[src/rtl/spike_time_encoder.sv]
// spike_time_encoder: binary value vector -> race-logic spike times.
// Also frames gamma cycles with start and local-reset pulses.
//
// Ports:
//   aclk, grst_n   clock, async active-low reset
//   in_valid/ready one-entry staging buffer handshake
//   in_data        channel i value in [i*VAL_W +: VAL_W]
//   in_null        1 = channel i never spikes
//   spike          per-channel temporal outputs
//   gamma_start    slot t=0 of an active gamma cycle
//   gamma_rst      slot t=G-1, drives downstream latch reset
//   busy           high in every RUN slot
module spike_time_encoder #(
  parameter int N_CH = 4,
  parameter int GAMMA_CYCLE_WIDTH = 16,
  parameter int PULSE_WIDTH = 8,
  localparam int VAL_W = $clog2(GAMMA_CYCLE_WIDTH)
) (
  input  logic                   aclk,
  input  logic                   grst_n,
  input  logic                   in_valid,
  output logic                   in_ready,
  input  logic [N_CH*VAL_W-1:0]  in_data,
  input  logic [N_CH-1:0]        in_null,
  output logic [N_CH-1:0]        spike,
  output logic                   gamma_start,
  output logic                   gamma_rst,
  output logic                   busy
);

  typedef enum logic {
    IDLE,
    RUN
  } state_t;

  localparam logic [VAL_W-1:0] T_LAST =
    VAL_W'(GAMMA_CYCLE_WIDTH - 1);

  state_t                state;
  state_t                state_nxt;
  logic [VAL_W-1:0]      t_q;
  logic [VAL_W-1:0]      t_nxt;
  logic                  stage_full;
  logic                  stage_full_nxt;
  logic [N_CH*VAL_W-1:0] stage_data;
  logic [N_CH-1:0]       stage_null;
  logic [N_CH*VAL_W-1:0] act_data;
  logic [N_CH*VAL_W-1:0] act_data_nxt;
  logic [N_CH-1:0]       act_null;
  logic [N_CH-1:0]       act_null_nxt;
  logic [N_CH-1:0]       spike_nxt;
  logic                  take;
  logic                  load;
  logic                  run_nxt;

  // in_ready is registered from ~stage_full, so a load and a new
  // transfer can never share an edge: no bypass path exists.
  assign take = in_valid && in_ready;

  // Gamma boundary: idle, or last slot of a running cycle.
  assign load = stage_full &&
                ((state == IDLE) || (t_q == T_LAST));

  always_comb begin
    state_nxt      = state;
    t_nxt          = t_q;
    stage_full_nxt = stage_full;
    act_data_nxt   = act_data;
    act_null_nxt   = act_null;
    if (load) begin
      state_nxt      = RUN;
      t_nxt          = '0;
      stage_full_nxt = 1'b0;
      act_data_nxt   = stage_data;
      act_null_nxt   = stage_null;
    end else if (state == RUN && t_q != T_LAST) begin
      t_nxt = t_q + VAL_W'(1);
    end else begin
      state_nxt = IDLE;
      t_nxt     = '0;
    end
    if (take) begin
      stage_full_nxt = 1'b1;
    end
  end

  assign run_nxt = (state_nxt == RUN);

  // Outputs are registered from next-slot values so that each
  // output cycle lines up with the counter value it belongs to.
  for (genvar i = 0; i < N_CH; i++) begin : g_ch
    logic [VAL_W-1:0] v;
    logic             v_ok;
    logic             past;
    logic             in_win;

    assign v = act_data_nxt[i*VAL_W +: VAL_W];

    // Values beyond the gamma length can only arise for
    // non-power-of-2 G; they mean "never fires".
    assign v_ok = !act_null_nxt[i] &&
                  (int'(v) < GAMMA_CYCLE_WIDTH);

    assign past = (t_nxt >= v);

    // t never exceeds G-1, so pulses truncate at gamma end.
    assign in_win = (PULSE_WIDTH == 0) ||
                    ((int'(t_nxt) - int'(v)) < PULSE_WIDTH);

    assign spike_nxt[i] = run_nxt && v_ok && past && in_win;
  end

  always_ff @(posedge aclk or negedge grst_n) begin
    if (!grst_n) begin
      state       <= IDLE;
      t_q         <= '0;
      stage_full  <= 1'b0;
      stage_data  <= '0;
      stage_null  <= '0;
      act_data    <= '0;
      act_null    <= '0;
      in_ready    <= 1'b1;
      spike       <= '0;
      gamma_start <= 1'b0;
      gamma_rst   <= 1'b0;
      busy        <= 1'b0;
    end else begin
      state      <= state_nxt;
      t_q        <= t_nxt;
      stage_full <= stage_full_nxt;
      if (take) begin
        stage_data <= in_data;
        stage_null <= in_null;
      end
      act_data    <= act_data_nxt;
      act_null    <= act_null_nxt;
      in_ready    <= !stage_full_nxt;
      spike       <= spike_nxt;
      gamma_start <= run_nxt && (t_nxt == '0);
      gamma_rst   <= run_nxt && (t_nxt == T_LAST);
      busy        <= run_nxt;
    end
  end

endmodule
[config.mk]
export PLATFORM = ihp-sg13g2
export DESIGN_NAME = spike_time_encoder
export DESIGN_NICKNAME = d
export VERILOG_FILES = /design/src/rtl/spike_time_encoder.sv
export SDC_FILE = /design/constraint.sdc
export NUM_CORES = 1
export LEC_CHECK = 0
export BUFFER_PORTS_ARGS = -buffer_cell sg13g2_buf_2
export CORE_MARGIN = 24
export CORE_UTILIZATION = 57
export CTS_CLUSTER_SIZE = 7
export DETAILED_ROUTE_END_ITERATION = 10
export PLACE_DENSITY = 0.88
export SYNTH_ARGS = -nofsm -noshare
export SYNTH_HDL_FRONTEND = slang
export SYNTH_SLANG_ARGS = --single-unit
[constraint.sdc]
create_clock -name aclk -period 1.5 [get_ports aclk]
set_input_delay 0.15 -clock aclk [delete_from_list [all_inputs] [get_ports aclk]]
set_output_delay 0.15 -clock aclk [all_outputs]
set_load 0.01 [all_outputs]
Word-level counts from Yosys, hierarchy flattened. Cells that the tools add are included.

Register bits: 53. Bits in latches: 0. RAM bits: 0. Bits in read-only memories: 0. Input port bits: 23. Output and inout port bits: 8. Word-level logic and storage cells: 60. Memories kept: 0.

Add/sub/neg operators: 5. Multipliers: 0. Div/mod/pow operators: 0. Magnitude comparators: 8. Equality and inequality tests: 3. Shifts and indexed selects: 0. Muxes and demuxes: 8. Bitwise operators: 1. Reductions and logical operators: 24.

Operator list (count): 5-bit < comparator (second input constant) (4); 4-bit by 4-bit subtractor with 5-bit output (4); 1-bit logical AND (17); 4-bit greater-or-equal comparator (4); 16-bit 2-to-1 mux (1); 4-bit 2-to-1 mux (3); 4-bit == test (second input constant) (2); 1-bit logical NOT (5); 4-bit by 1-bit adder with 4-bit output (second input constant) (1); 4-bit logical NOT (1); 1-bit 2-to-1 mux (4); 4-bit inequality test (second input constant) (1); 1-bit logical OR (1); 1-bit NOT (1).

Longest topological paths before layout. Gate-level depths: netlist of run 1.

Depth after elaboration: 8. Gate-level depth with buffers: 10. Depth with buffers taken out: 7.

Worst setup path after synthesis of run 1. OpenSTA, ideal clock, no wires.

Kind: register -> register. Start: register t_q[0]. End: register spike[0]. Library setup time: 138 ps. Arrival time: 1162 ps. Required time: 1362 ps. Setup slack: 200 ps. Cell stages (with the launch flop): 10. Path buffers: 2. Clock period less this slack: 1300 ps. Cell sequence: dfrbpq_1 > and4_1 > buf_4 > o21ai_1 > buf_4 > inv_8 > mux2_2 > o21ai_1 > a22oi_1 > nor4_1.

Elaborated cells on any way between the ends: 19. Classes of those cells: add/sub: 2; order compare: 2; eq/ne: 2; mux: 6; reduce/logical: 7.

RTL lines: start, declared (line 41) `logic [VAL_W-1:0] t_q;`; start signal, assigned (line 129) `t_q <= t_nxt;`; 4-bit == test (*) (line 62) `((state == IDLE) || (t_q == T_LAST));`; 1-bit logical OR (*) (line 62); 1-bit logical AND (*) (line 61) `assign load = stage_full &&`; 16-bit 2-to-1 mux (*) (line 70) `if (load) begin`; via act_data_nxt[2] (line 48) `logic [N_CH*VAL_W-1:0] act_data_nxt;`; 4-bit by 4-bit subtractor with 5-bit output / 4-bit greater-or-equal comparator (equally long branches) (line 108, 104); 5-bit < comparator / 1-bit logical AND (equally long branches) (line 108, 110); 1-bit logical AND (*) (line 110) `assign spike_nxt[i] = run_nxt && v_ok && past && in_win;`; via spike_nxt[0] (line 51) `logic [N_CH-1:0] spike_nxt;`; end signal, assigned (line 138) `spike <= spike_nxt;`; end, declared (line 25) `output logic [N_CH-1:0] spike,`.

Mark *: on every way through the listed nets, which the timed path passes. The rest lies on a longest branch. A chain may end at the register's enable or synchronous reset.

Final worst setup path of run 1.
Start: register t_q[2]. End: register spike[2].

Longest elaborated chain between the ends: 8. Elaborated cells on any way between the ends: 19. Classes of those cells: add/sub: 2; order compare: 2; eq/ne: 2; mux: 6; reduce/logical: 7.

Ends and longest elaborated chain (line): branches (longest 7 deep; another with 4-bit by 4-bit subtractor with 5-bit output); 1-bit logical AND (*) (110); via spike_nxt[2] (51).

Mark *: on every way through the listed nets, which the timed path passes.

==> impl_metrics.csv, run 1 <==
group,metric,value,unit
run_status,status,"finished clean",
cts,cts_tree,"built",
detailed_routing,wl,7900,um
pwr,seqPwrFrac,0.564,
floorplanning,coreArea,7800,sq um
yosys,synth_fp_nets,273,
critical_path,r2r-end,"spike[2]",
sta,min_period,1420,ps
run,maxCapViolCount,0,
placement,post-place-ws,42.3,ps
final_layout,area_delta_synth_final,12.8,%
placement,port_buffers,30,
global_routing,gr-usage-all-layers,0.0587,
cts,cts_sinks,53,
cts,path_clk_slew,50,ps
detailed_routing,drtAntennaViolNets,0,
detailed_routing,firstDrtPassIters,4,
yosys,synth_comb_area_leader,"simple AND/OR/NAND/NOR gates",
global_routing,antenna_found_initial,0,
yosys,synth_top_area_share,0.563,
critical_path,arrival,1540,ps
detailed_routing,drt_iter0_markers,162,
final_layout,nets,333,
critical_path,critical_path_class,"register to register",
sta,slew_headroom,0.886,
yosys,syn_avg_cell_area,18.4,sq um
placement,placed_cell_area,5010,sq um
sta,finClkSkew,9.38,ps
pwr,netSwitchingPower,1.52,mW
detailed_routing,avgViaCountPerCell,6.60,
worst_hold_path,hold_class,"input port to register",
sta,setup_slack,81.2,ps
global_routing,grt_overflow_total,0,
final_layout,layout_commonest_cell,"dfrbpq_1",
yosys,yosysSeqAreaShare,0.563,
sta,fin_crit_sh,0.946,
cts,clk-insertion-delay-late,240,ps
floorplanning,die_area,19000,sq um
cts,htreeDepth,3,
placement,gp_congestion,0.497,
pwr,clkPwrFrac,0.096,
sta,finalMaxSlewViolations,0,
critical_path,crit_required,1620,ps
global_routing,grt_start_max_net_pins,9,
global_routing,grt_pass1_wl,12700,um
final_layout,drive_gt1_frac,0.177,
detailed_routing,avgRoutedWirePerCell,25.4,um
detailed_routing,dr_total_vias,2052,
final_layout,layout_common_cells,"dfrbpq_1 (51), buf_2 (36), inv_1 (24), mux2_1 (24), buf_1 (24)",
cts,cts_buffer_depth,2,
cts,hold_buffers,0,
sta,setup-violations-final,0,
floorplanning,ios,31,
cts,cts_buffers,9,
yosys,synth-compound-area-share,0.114,
yosys,synth-xor-area-share,0.00945,
yosys,synthMuxAreaShare,0.0988,
sta,finalHoldViolations,0,
critical_path,start_kind,"register",
pwr,vdd_drop_max,5760,uV
placement,hpwl,6160,um
floorplanning,taps,0,
final_layout,fin_area,5200,sq um
yosys,ys_seq_elements,53,
floorplanning,die_y,138,um
cts,ctsRootBufferMaster,"buf_4",
floorplanning,num_rows,23,
pwr,swShare,0.281,
yosys,netlist_area,4610,sq um
critical_path,r2r_start,"t_q[2]",
worst_hold_path,holdPathStages,3,
yosys,synth_area_leaders,"dfrbpq_1 (56%), mux2_1 (9.4%), o21ai_1 (4.5%)",
pwr,power_frac_comb,0.340,
worst_hold_path,whs_endpoint,"stage_data[4]",
yosys,synth_cell_types,29,
sta,drv_fanout,0,
floorplanning,die-width,138,um
worst_hold_path,min-delay-start,"in_data[4]",
final_layout,antenna_cells,0,
pwr,power_density,1040,nW/um^2
critical_path,crit_path_end_kind,"register",
pwr,p_int,3.89,mW
yosys,yosys.area_share.simple,0.159,
yosys,synth_top_cell_by_area,"dfrbpq_1",
sta,max_freq,705,MHz
global_routing,grt_pass1_vias,2026,
yosys,postSynthCellCount,250,
sta,worst_pin_slew,287,ps
critical_path,reg2reg_depth,7,
floorplanning,initial_core_util,0.591,
yosys,yosysWarnings,1,
critical_path,critical_path_peak_fanout,7,
detailed_routing,drc_errors,0,
critical_path,r2r_slack,80,ps
pwr,fin_total_pwr,5.40,mW
pwr,power_leakage,196,nW
cells in the mapped netlist (all sizes together):
cell type  instances
a21o               3
a21oi              7
a221oi             6
a22oi             12
and2               7
and3               1
and4               3
buf               13
dfrbpq            53
inv               22
mux2              25
nand2             23
nand2b             6
nand3             13
nand3b             1
nand4              2
nor2               9
nor2b              5
nor3               8
nor4               4
o21ai             23
or2                1
xnor2              2
xor2               1
routing by layer:
layer | track usage | vias up | routed length, um
Metal1 | - | 1035 | -
Metal2 | 0.152 | 940 | 4020
Metal3 | 0.0902 | 75 | 3580
Metal4 | 0 | 2 | 295
Metal5 | 0 | - | 3
repair_timing:
action,in CTS,in global routing
setup endpoints to repair,0,8
setup buffers,0,1
resized for setup,0,10
power by group through the flow:
stage	Sequential (mW)	Combinational, mW	Clock (mW)
final	3.05	1.84	0.517
after global routing	3.11	2.03	0.586
after CTS	3.04	1.78	0.535
after detailed placement	3.07	1.77	0
after global placement	3.05	1.72	0
after floorplan	2.99	1.34	0
stage by stage:
stage	TNS (ps)	std cells	utilization	hold WS (ps)
finish	0	311	0.666	74.6
global route	-16.0	311	0.666	61.3
CTS	0	310	0.661	63.5
detailed placement	0	298	0.642	281
floorplan	0	250	-	246
global placement	0	298	0.642	270
layout make-up:
type | instances | area [sq um]
clock inverter | 3 | 16.3
inverter | 22 | 132
multi-input combinational | 162 | 1780
timing repair buffer | 62 | 539
fill | 372 | 2600
clock buffer | 9 | 131
sequential | 53 | 2600
kinds of logic after synthesis:
group / count (synthesis)
buffers and inverters: 35
and+or+nand+nor: 83
AOI/OAI and AO/OA: 51
DFF: 53
muxes: 25
xor gates and xnor gates: 3
worst max-delay path, stage by stage, from the launching register on:
cell	delay, ps
dfrbpq_1	220
and4_1	190
o21ai_1	110
buf_1	170
a22oi_1	170
a22oi_1	110
a22oi_1	130
mux2_1	190
state kept, by name, summed over array words and instances (netlist names), 4 cells and up:
register and flops:
spike 4, stage_data 16, stage_null 4, act_data 16
t_q 4, act_null 4
how the worst max path moves through the flow:
stage / from / end / slack [ps] / cells past startpoint
after detailed placement: t_q[0] / spike[2] / 40 / 10
final: t_q[2] / spike[2] / 80 / 7
after global routing: state / spike[1] / -9 / 7
after CTS: t_q[0] / spike[2] / 10 / 10
after global placement: t_q[0] / spike[1] / 110 / 7
after floorplan: t_q[0] / spike[0] / 200 / 9
Note: power is estimated with default switching activity, not from simulation.
==> run 2: changes to the inputs <==
ABC_AREA = 1   (was unset)
==> run 2 against run 1 <==
Via count shrank 18%; register-to-register slack gained 80 ps; clock-buffer cell count is the same; setup slack gained 77 ps; maximum frequency grew 5.7%; design area shrank 7.8%; total power shrank 5.3%; synthesized cell count shrank 6.0%; clock power shrank 0.8%; flip-flop and latch count is the same; critical path type unchanged; highest routed layer unchanged.
==> impl_metrics.csv, run 2 <==
group,metric,value,unit
pwr,swShare,0.269,
sta,finalMaxSlewViolations,0,
sta,finClkSkew,6.15,ps
critical_path,path_common_cell,"nand3_1",
sta,setup-violations-final,0,
critical_path,r2r_slack,160,ps
global_routing,grt_start_max_net_pins,9,
detailed_routing,avgRoutedWirePerCell,22.6,um
sta,finalSetupTns,0,ps
sta,fin_crit_sh,0.895,
sta,finalHoldViolations,0,
placement,port_buffers,30,
pwr,fin_total_pwr,5.12,mW
floorplanning,taps,0,
pwr,netSwitchingPower,1.38,mW
cts,cts_buffer_depth,2,
final_layout,layout_common_cells,"dfrbpq_1 (53), nand2_1 (50), buf_2 (33)",
sta,slew_headroom,0.909,
yosys,postSynthCellCount,235,
detailed_routing,drc_errors,0,
cts,cts_tree,"built",
yosys,synth_area_leaders,"dfrbpq_1 (61%), nand2_1 (8.5%), mux2_1 (6.8%)",
final_layout,area_delta_synth_final,12.2,%
placement,post-place-ws,118,ps
yosys,synth.most_common_cell,"dfrbpq_1",
global_routing,grt_overflow_total,0,
pwr,vdd_drop_max,19100,uV
final_layout,fin_area,4800,sq um
global_routing,grt_pass1_wl,10600,um
detailed_routing,wl,6690,um
critical_path,crit_path_end_kind,"register",
yosys,synth_cell_types,21,
final_layout,top_regs,"act_data x16, stage_data x16",
cts,htreeDepth,3,
sta,max_freq,745,MHz
yosys,netlist_area,4270,sq um
cts,cts_sinks,53,
placement,gp_congestion,0.501,
detailed_routing,dr_total_vias,1677,
run,maxCapViolCount,0,
worst_hold_path,hold_class,"input port to register",
sta,worst_pin_slew,229,ps
yosys,synth_fp_nets,258,
critical_path,path_cells,"nand3_1, nand2_2, nand3_1, buf_2, buf_4, nand2_1, o21ai_1, nor2_1, nand3_1, nand2_1, nor2_1",
yosys,syn_avg_cell_area,18.2,sq um
detailed_routing,drt_iter0_markers,94,
sta,setup_slack,158,ps
placement,hpwl,5300,um
global_routing,antenna_found_initial,0,
floorplanning,die-width,135,um
critical_path,crit_required,1620,ps
final_layout,drive_gt1_frac,0.159,
critical_path,critical_path_peak_fanout,8,
critical_path,crit_slowest_cell,"dfrbpq_1",
pwr,power_density,1070,nW/um^2
global_routing,gr-usage-all-layers,0.0537,
pwr,power_leakage,181,nW
detailed_routing,drtAntennaViolNets,0,
floorplanning,initial_core_util,0.595,
critical_path,start_kind,"register",
floorplanning,num_rows,22,
pwr,power_frac_comb,0.317,
floorplanning,ios,31,
pwr,p_int,3.74,mW
yosys,synth_commonest_cells,"dfrbpq_1 (53), nand2_1 (50), nor2_1 (24)",
sta,min_period,1340,ps
final_layout,layout_commonest_cell,"dfrbpq_1",
yosys,ys_seq_elements,53,
yosys,synth_top_area_share,0.607,
cts,cts_buffers,9,
pwr,clkPwrFrac,0.100,
final_layout,nets,318,
critical_path,cp_slowest_stage_delay,220,ps
floorplanning,coreArea,7190,sq um
placement,placed_cell_area,4600,sq um
sta,grt_setup_unrepaired,"no",
pwr,seqPwrFrac,0.583,
cts,ctsRootBufferMaster,"buf_4",
run_status,status,"finished clean",
yosys,yosysWarnings,1,
yosys,synth_ff_type,"dfrbpq_1",
critical_path,arrival,1460,ps
detailed_routing,firstDrtPassIters,4,
floorplanning,die_y,135,um
yosys,yosysSeqAreaShare,0.607,
cts,clk-insertion-delay-late,230,ps
sta,drv_fanout,0,
final_layout,antenna_cells,0,
cts,path_clk_slew,50,ps
floorplanning,die_area,18100,sq um
yosys,synth_top_cell_by_area,"dfrbpq_1",
detailed_routing,avgViaCountPerCell,5.67,
critical_path,critical_path_class,"register to register",
global_routing,grt_pass1_vias,1766,
[run 2: changes by cell type after synthesis, moves of 4 or more]
| cell | change |
|---|---|
| nand2_1 | +28 |
| o21ai_1 | -18 |
| nor2_1 | +15 |
| a22oi_1 | -12 |
| nand4_1 | +10 |
| mux2_1 | -8 |
| nor3_1 | -8 |
| a21oi_1 | +4 |
[run 2: path summary, 6_finish.rpt]
kind / from / endpoint / depth (start not counted)
worst min-delay path: in_data[0] / stage_data[0] / 3
max in group asynchronous: grst_n / stage_data[2] / 3
min in group asynchronous: grst_n / act_data[3] / 1
worst max register to register: t_q[0] / spike[2] / 11
worst min register to register: stage_data[8] / stage_data[8] / 2
worst max-delay path: t_q[0] / spike[2] / 11
[run 2: cell type report]
| type | instances | area, sq um |
|---|---|---|
| multi-input combinational | 150 | 1430 |
| clock buffer | 9 | 131 |
| sequential | 53 | 2600 |
| clock inverter | 3 | 16.3 |
| timing repair buffer | 59 | 503 |
| fill | 338 | 2390 |
| inverter | 22 | 122 |
[run 2: metrics by stage]
| step | util | hold WS, ps | cells |
|---|---|---|---|
| 2_1_floorplan | - | 247 | 235 |
| 3_3_place_gp | 0.640 | 279 | 279 |
| 3_5_place_dp | 0.640 | 285 | 279 |
| 4_1_cts | 0.660 | 79.4 | 291 |
| 5_1_grt | 0.667 | 64.5 | 296 |
| 6_report | 0.667 | 93.4 | 296 |
[run 2: logic make-up after synthesis]
logic type	count (synthesis)	share of synthesized area
simple gates	114	0.217
flops	53	0.607
mux	16	0.0679
compound gates	20	0.0475
buf+inv	32	0.0598
[run 2: power by group through the flow]
| stage | registers, mW | logic (mW) | clock network [mW] |
|---|---|---|---|
| floorplan | 2.97 | 1.20 | 0 |
| global placement | 3.00 | 1.52 | 0 |
| detailed placement | 3.02 | 1.58 | 0 |
| CTS | 2.99 | 1.58 | 0.530 |
| global route | 3.03 | 1.84 | 0.570 |
| finish | 2.98 | 1.62 | 0.513 |
[run 2: what timing repair did]
action,in CTS,in global routing
resized for setup,0,4
hold buffers,0,0
endpoints found under the hold margin,0,0
setup buffers,0,5
setup endpoints to repair,0,4
[run 2: critical path: cells and delay by family (launching register included)]
family	cells	cell delay (ps)
flops	1	220
compound gates	1	90
buf+inv	2	230
simple gates	8	700
[run 2: per-layer routing]
metal	global-route usage	share of wire	up-vias	routed length, um
Metal1	-	-	931	-
Metal2	0.128	0.50	717	3380
Metal4	0.00181	0.031	4	206
Metal3	0.0897	0.46	25	3070
Metal5	0	0.0052	-	35
==> run 3: changes to the inputs <==
RECOVER_POWER = 25   (was unset)
==> run 3 against run 2 <==
Final cell count unchanged; design area decreased by 0.11%; clock skew about the same; clock power about the same; register-to-register slack about the same; total power about the same; sequential share of layout area increased by 0.061 points; critical endpoint unchanged; highest routed layer unchanged.
==> impl_metrics.csv, run 3 (same netlist as run 2, synthesis figures left out) <==
group,metric,value,unit
final_layout,nets,318,
placement,gp_congestion,0.501,
final_layout,top_regs,"act_data x16, stage_data x16",
sta,finalHoldViolations,0,
pwr,power_density,1070,nW/um^2
detailed_routing,avgViaCountPerCell,5.72,
placement,dp_cells,279,
global_routing,grt_overflow_total,0,
global_routing,antenna_found_initial,0,
final_layout,layout_commonest_cell,"dfrbpq_1",
critical_path,r2r_start,"t_q[0]",
critical_path,cp-startpoint,"t_q[0]",
pwr,vdd_drop_max,19200,uV
sta,finClkSkew,6.12,ps
global_routing,gr-usage-all-layers,0.0537,
floorplanning,die_y,135,um
cts,cts_buffer_depth,2,
sta,grt_setup_unrepaired,"no",
sta,min_period,1340,ps
detailed_routing,drt_iter0_markers,97,
final_layout,drive_gt1_frac,0.149,
critical_path,crit_path_end_kind,"register",
floorplanning,ios,31,
floorplanning,num_rows,22,
cts,cts_tree,"built",
cts,clk-insertion-delay-late,230,ps
detailed_routing,drtAntennaViolNets,0,
placement,post-place-ws,118,ps
critical_path,arrival,1450,ps
run_status,status,"finished clean",
critical_path,start_kind,"register",
run,maxCapViolCount,0,
placement,port_buffers,30,
sta,setup_slack,155,ps
cts,ctsRootBufferMaster,"buf_4",
final_layout,layout_common_cells,"dfrbpq_1 (53), nand2_1 (50), buf_2 (30)",
pwr,fin_total_pwr,5.12,mW
detailed_routing,firstDrtPassIters,4,
sta,drv_fanout,0,
final_layout,fill_cells,340,
sta,slew_headroom,0.909,
sta,fin_crit_sh,0.896,
sta,worst_pin_slew,229,ps
sta,holdWs,94.3,ps
floorplanning,die-width,135,um
sta,finalMaxSlewViolations,0,
final_layout,fin_area,4790,sq um
floorplanning,initial_core_util,0.595,
cts,cts_buffers,9,
sta,finalSetupTns,0,ps
final_layout,fin_util,0.667,
floorplanning,taps,0,
detailed_routing,drc_errors,0,
placement,hpwl,5300,um
floorplanning,coreArea,7190,sq um
detailed_routing,wl,6680,um
sta,max_freq,744,MHz
sta,setup-violations-final,0,
critical_path,cp_slowest_stage_delay,220,ps
critical_path,path_cells,"nand3_1, nand2_2, nand3_1, buf_2, buf_4, nand2_1, o21ai_1, a221oi_1, nand2_1, nor2_1",
final_layout,final_cells,296,
detailed_routing,avgRoutedWirePerCell,22.6,um
critical_path,crit_buf_inv,2,
critical_path,path_delay_family,"simple AND/OR/NAND/NOR gates",
global_routing,grt_start_max_net_pins,9,
critical_path,crit_required,1610,ps
floorplanning,die_area,18100,sq um
final_layout,antenna_cells,0,
worst_hold_path,hold_class,"input port to register",
global_routing,grt_pass1_wl,10600,um
critical_path,critical_path_peak_fanout,8,
cts,path_clk_slew,50,ps
worst_hold_path,min-delay-start,"in_data[0]",
critical_path,r2r_slack,160,ps
detailed_routing,dr_total_vias,1692,
global_routing,grt_pass1_vias,1766,
final_layout,area_delta_synth_final,12.1,%
cts,cts_sinks,53,
pwr,power_leakage,181,nW
placement,placed_cell_area,4600,sq um
critical_path,crit_slowest_cell,"dfrbpq_1",
critical_path,critical_path_class,"register to register",
cts,htreeDepth,3,
-- run 3: cell type report --
class / instances / area, sq um / area share
clock buffer: 9 / 131 / 0.0273
clock inverter: 3 / 16.3 / 0.00341
inverter: 22 / 122 / 0.0254
multi-input combinational: 150 / 1430 / 0.298
sequential: 53 / 2600 / 0.542
timing repair buffer: 59 / 497 / 0.104
-- run 3: worst paths after layout --
| kind | end | depth (start not counted) |
|---|---|---|
| max | spike[2] | 10 |
| min | stage_data[0] | 3 |
| max reg2reg | spike[2] | 10 |
| min reg2reg | stage_data[8] | 2 |
| max in group asynchronous | stage_data[2] | 3 |
| min in group asynchronous | act_data[3] | 1 |
-- run 3: power breakdown --
part	switching [mW]	internal (mW)
clock network	0.285	0.227
logic	0.933	0.689
registers	0.161	2.82
total	1.38	3.74
-- run 3: metal layers --
metal,wire length [um],track usage,vias up
Metal5,35,0,-
Metal3,3080,0.0897,27
Metal4,213,0.00181,3
Metal2,3350,0.128,731
Metal1,-,-,931
-- run 3: what timing repair did --
item | 4_1_cts | 5_1_grt
resized for setup | 0 | 4
setup buffers | 0 | 5
setup endpoints to repair | 0 | 4
hold buffers | 0 | 0
-- run 3: worst reg2reg max path: stages (launching register included) --
cell      delay, ps
dfrbpq_1        220
nand3_1         130
nand2_2          60
nand3_1         130
buf_2           130
buf_4           100
nand2_1          50
o21ai_1         100
a221oi_1        160
nand2_1          80
nor2_1           60
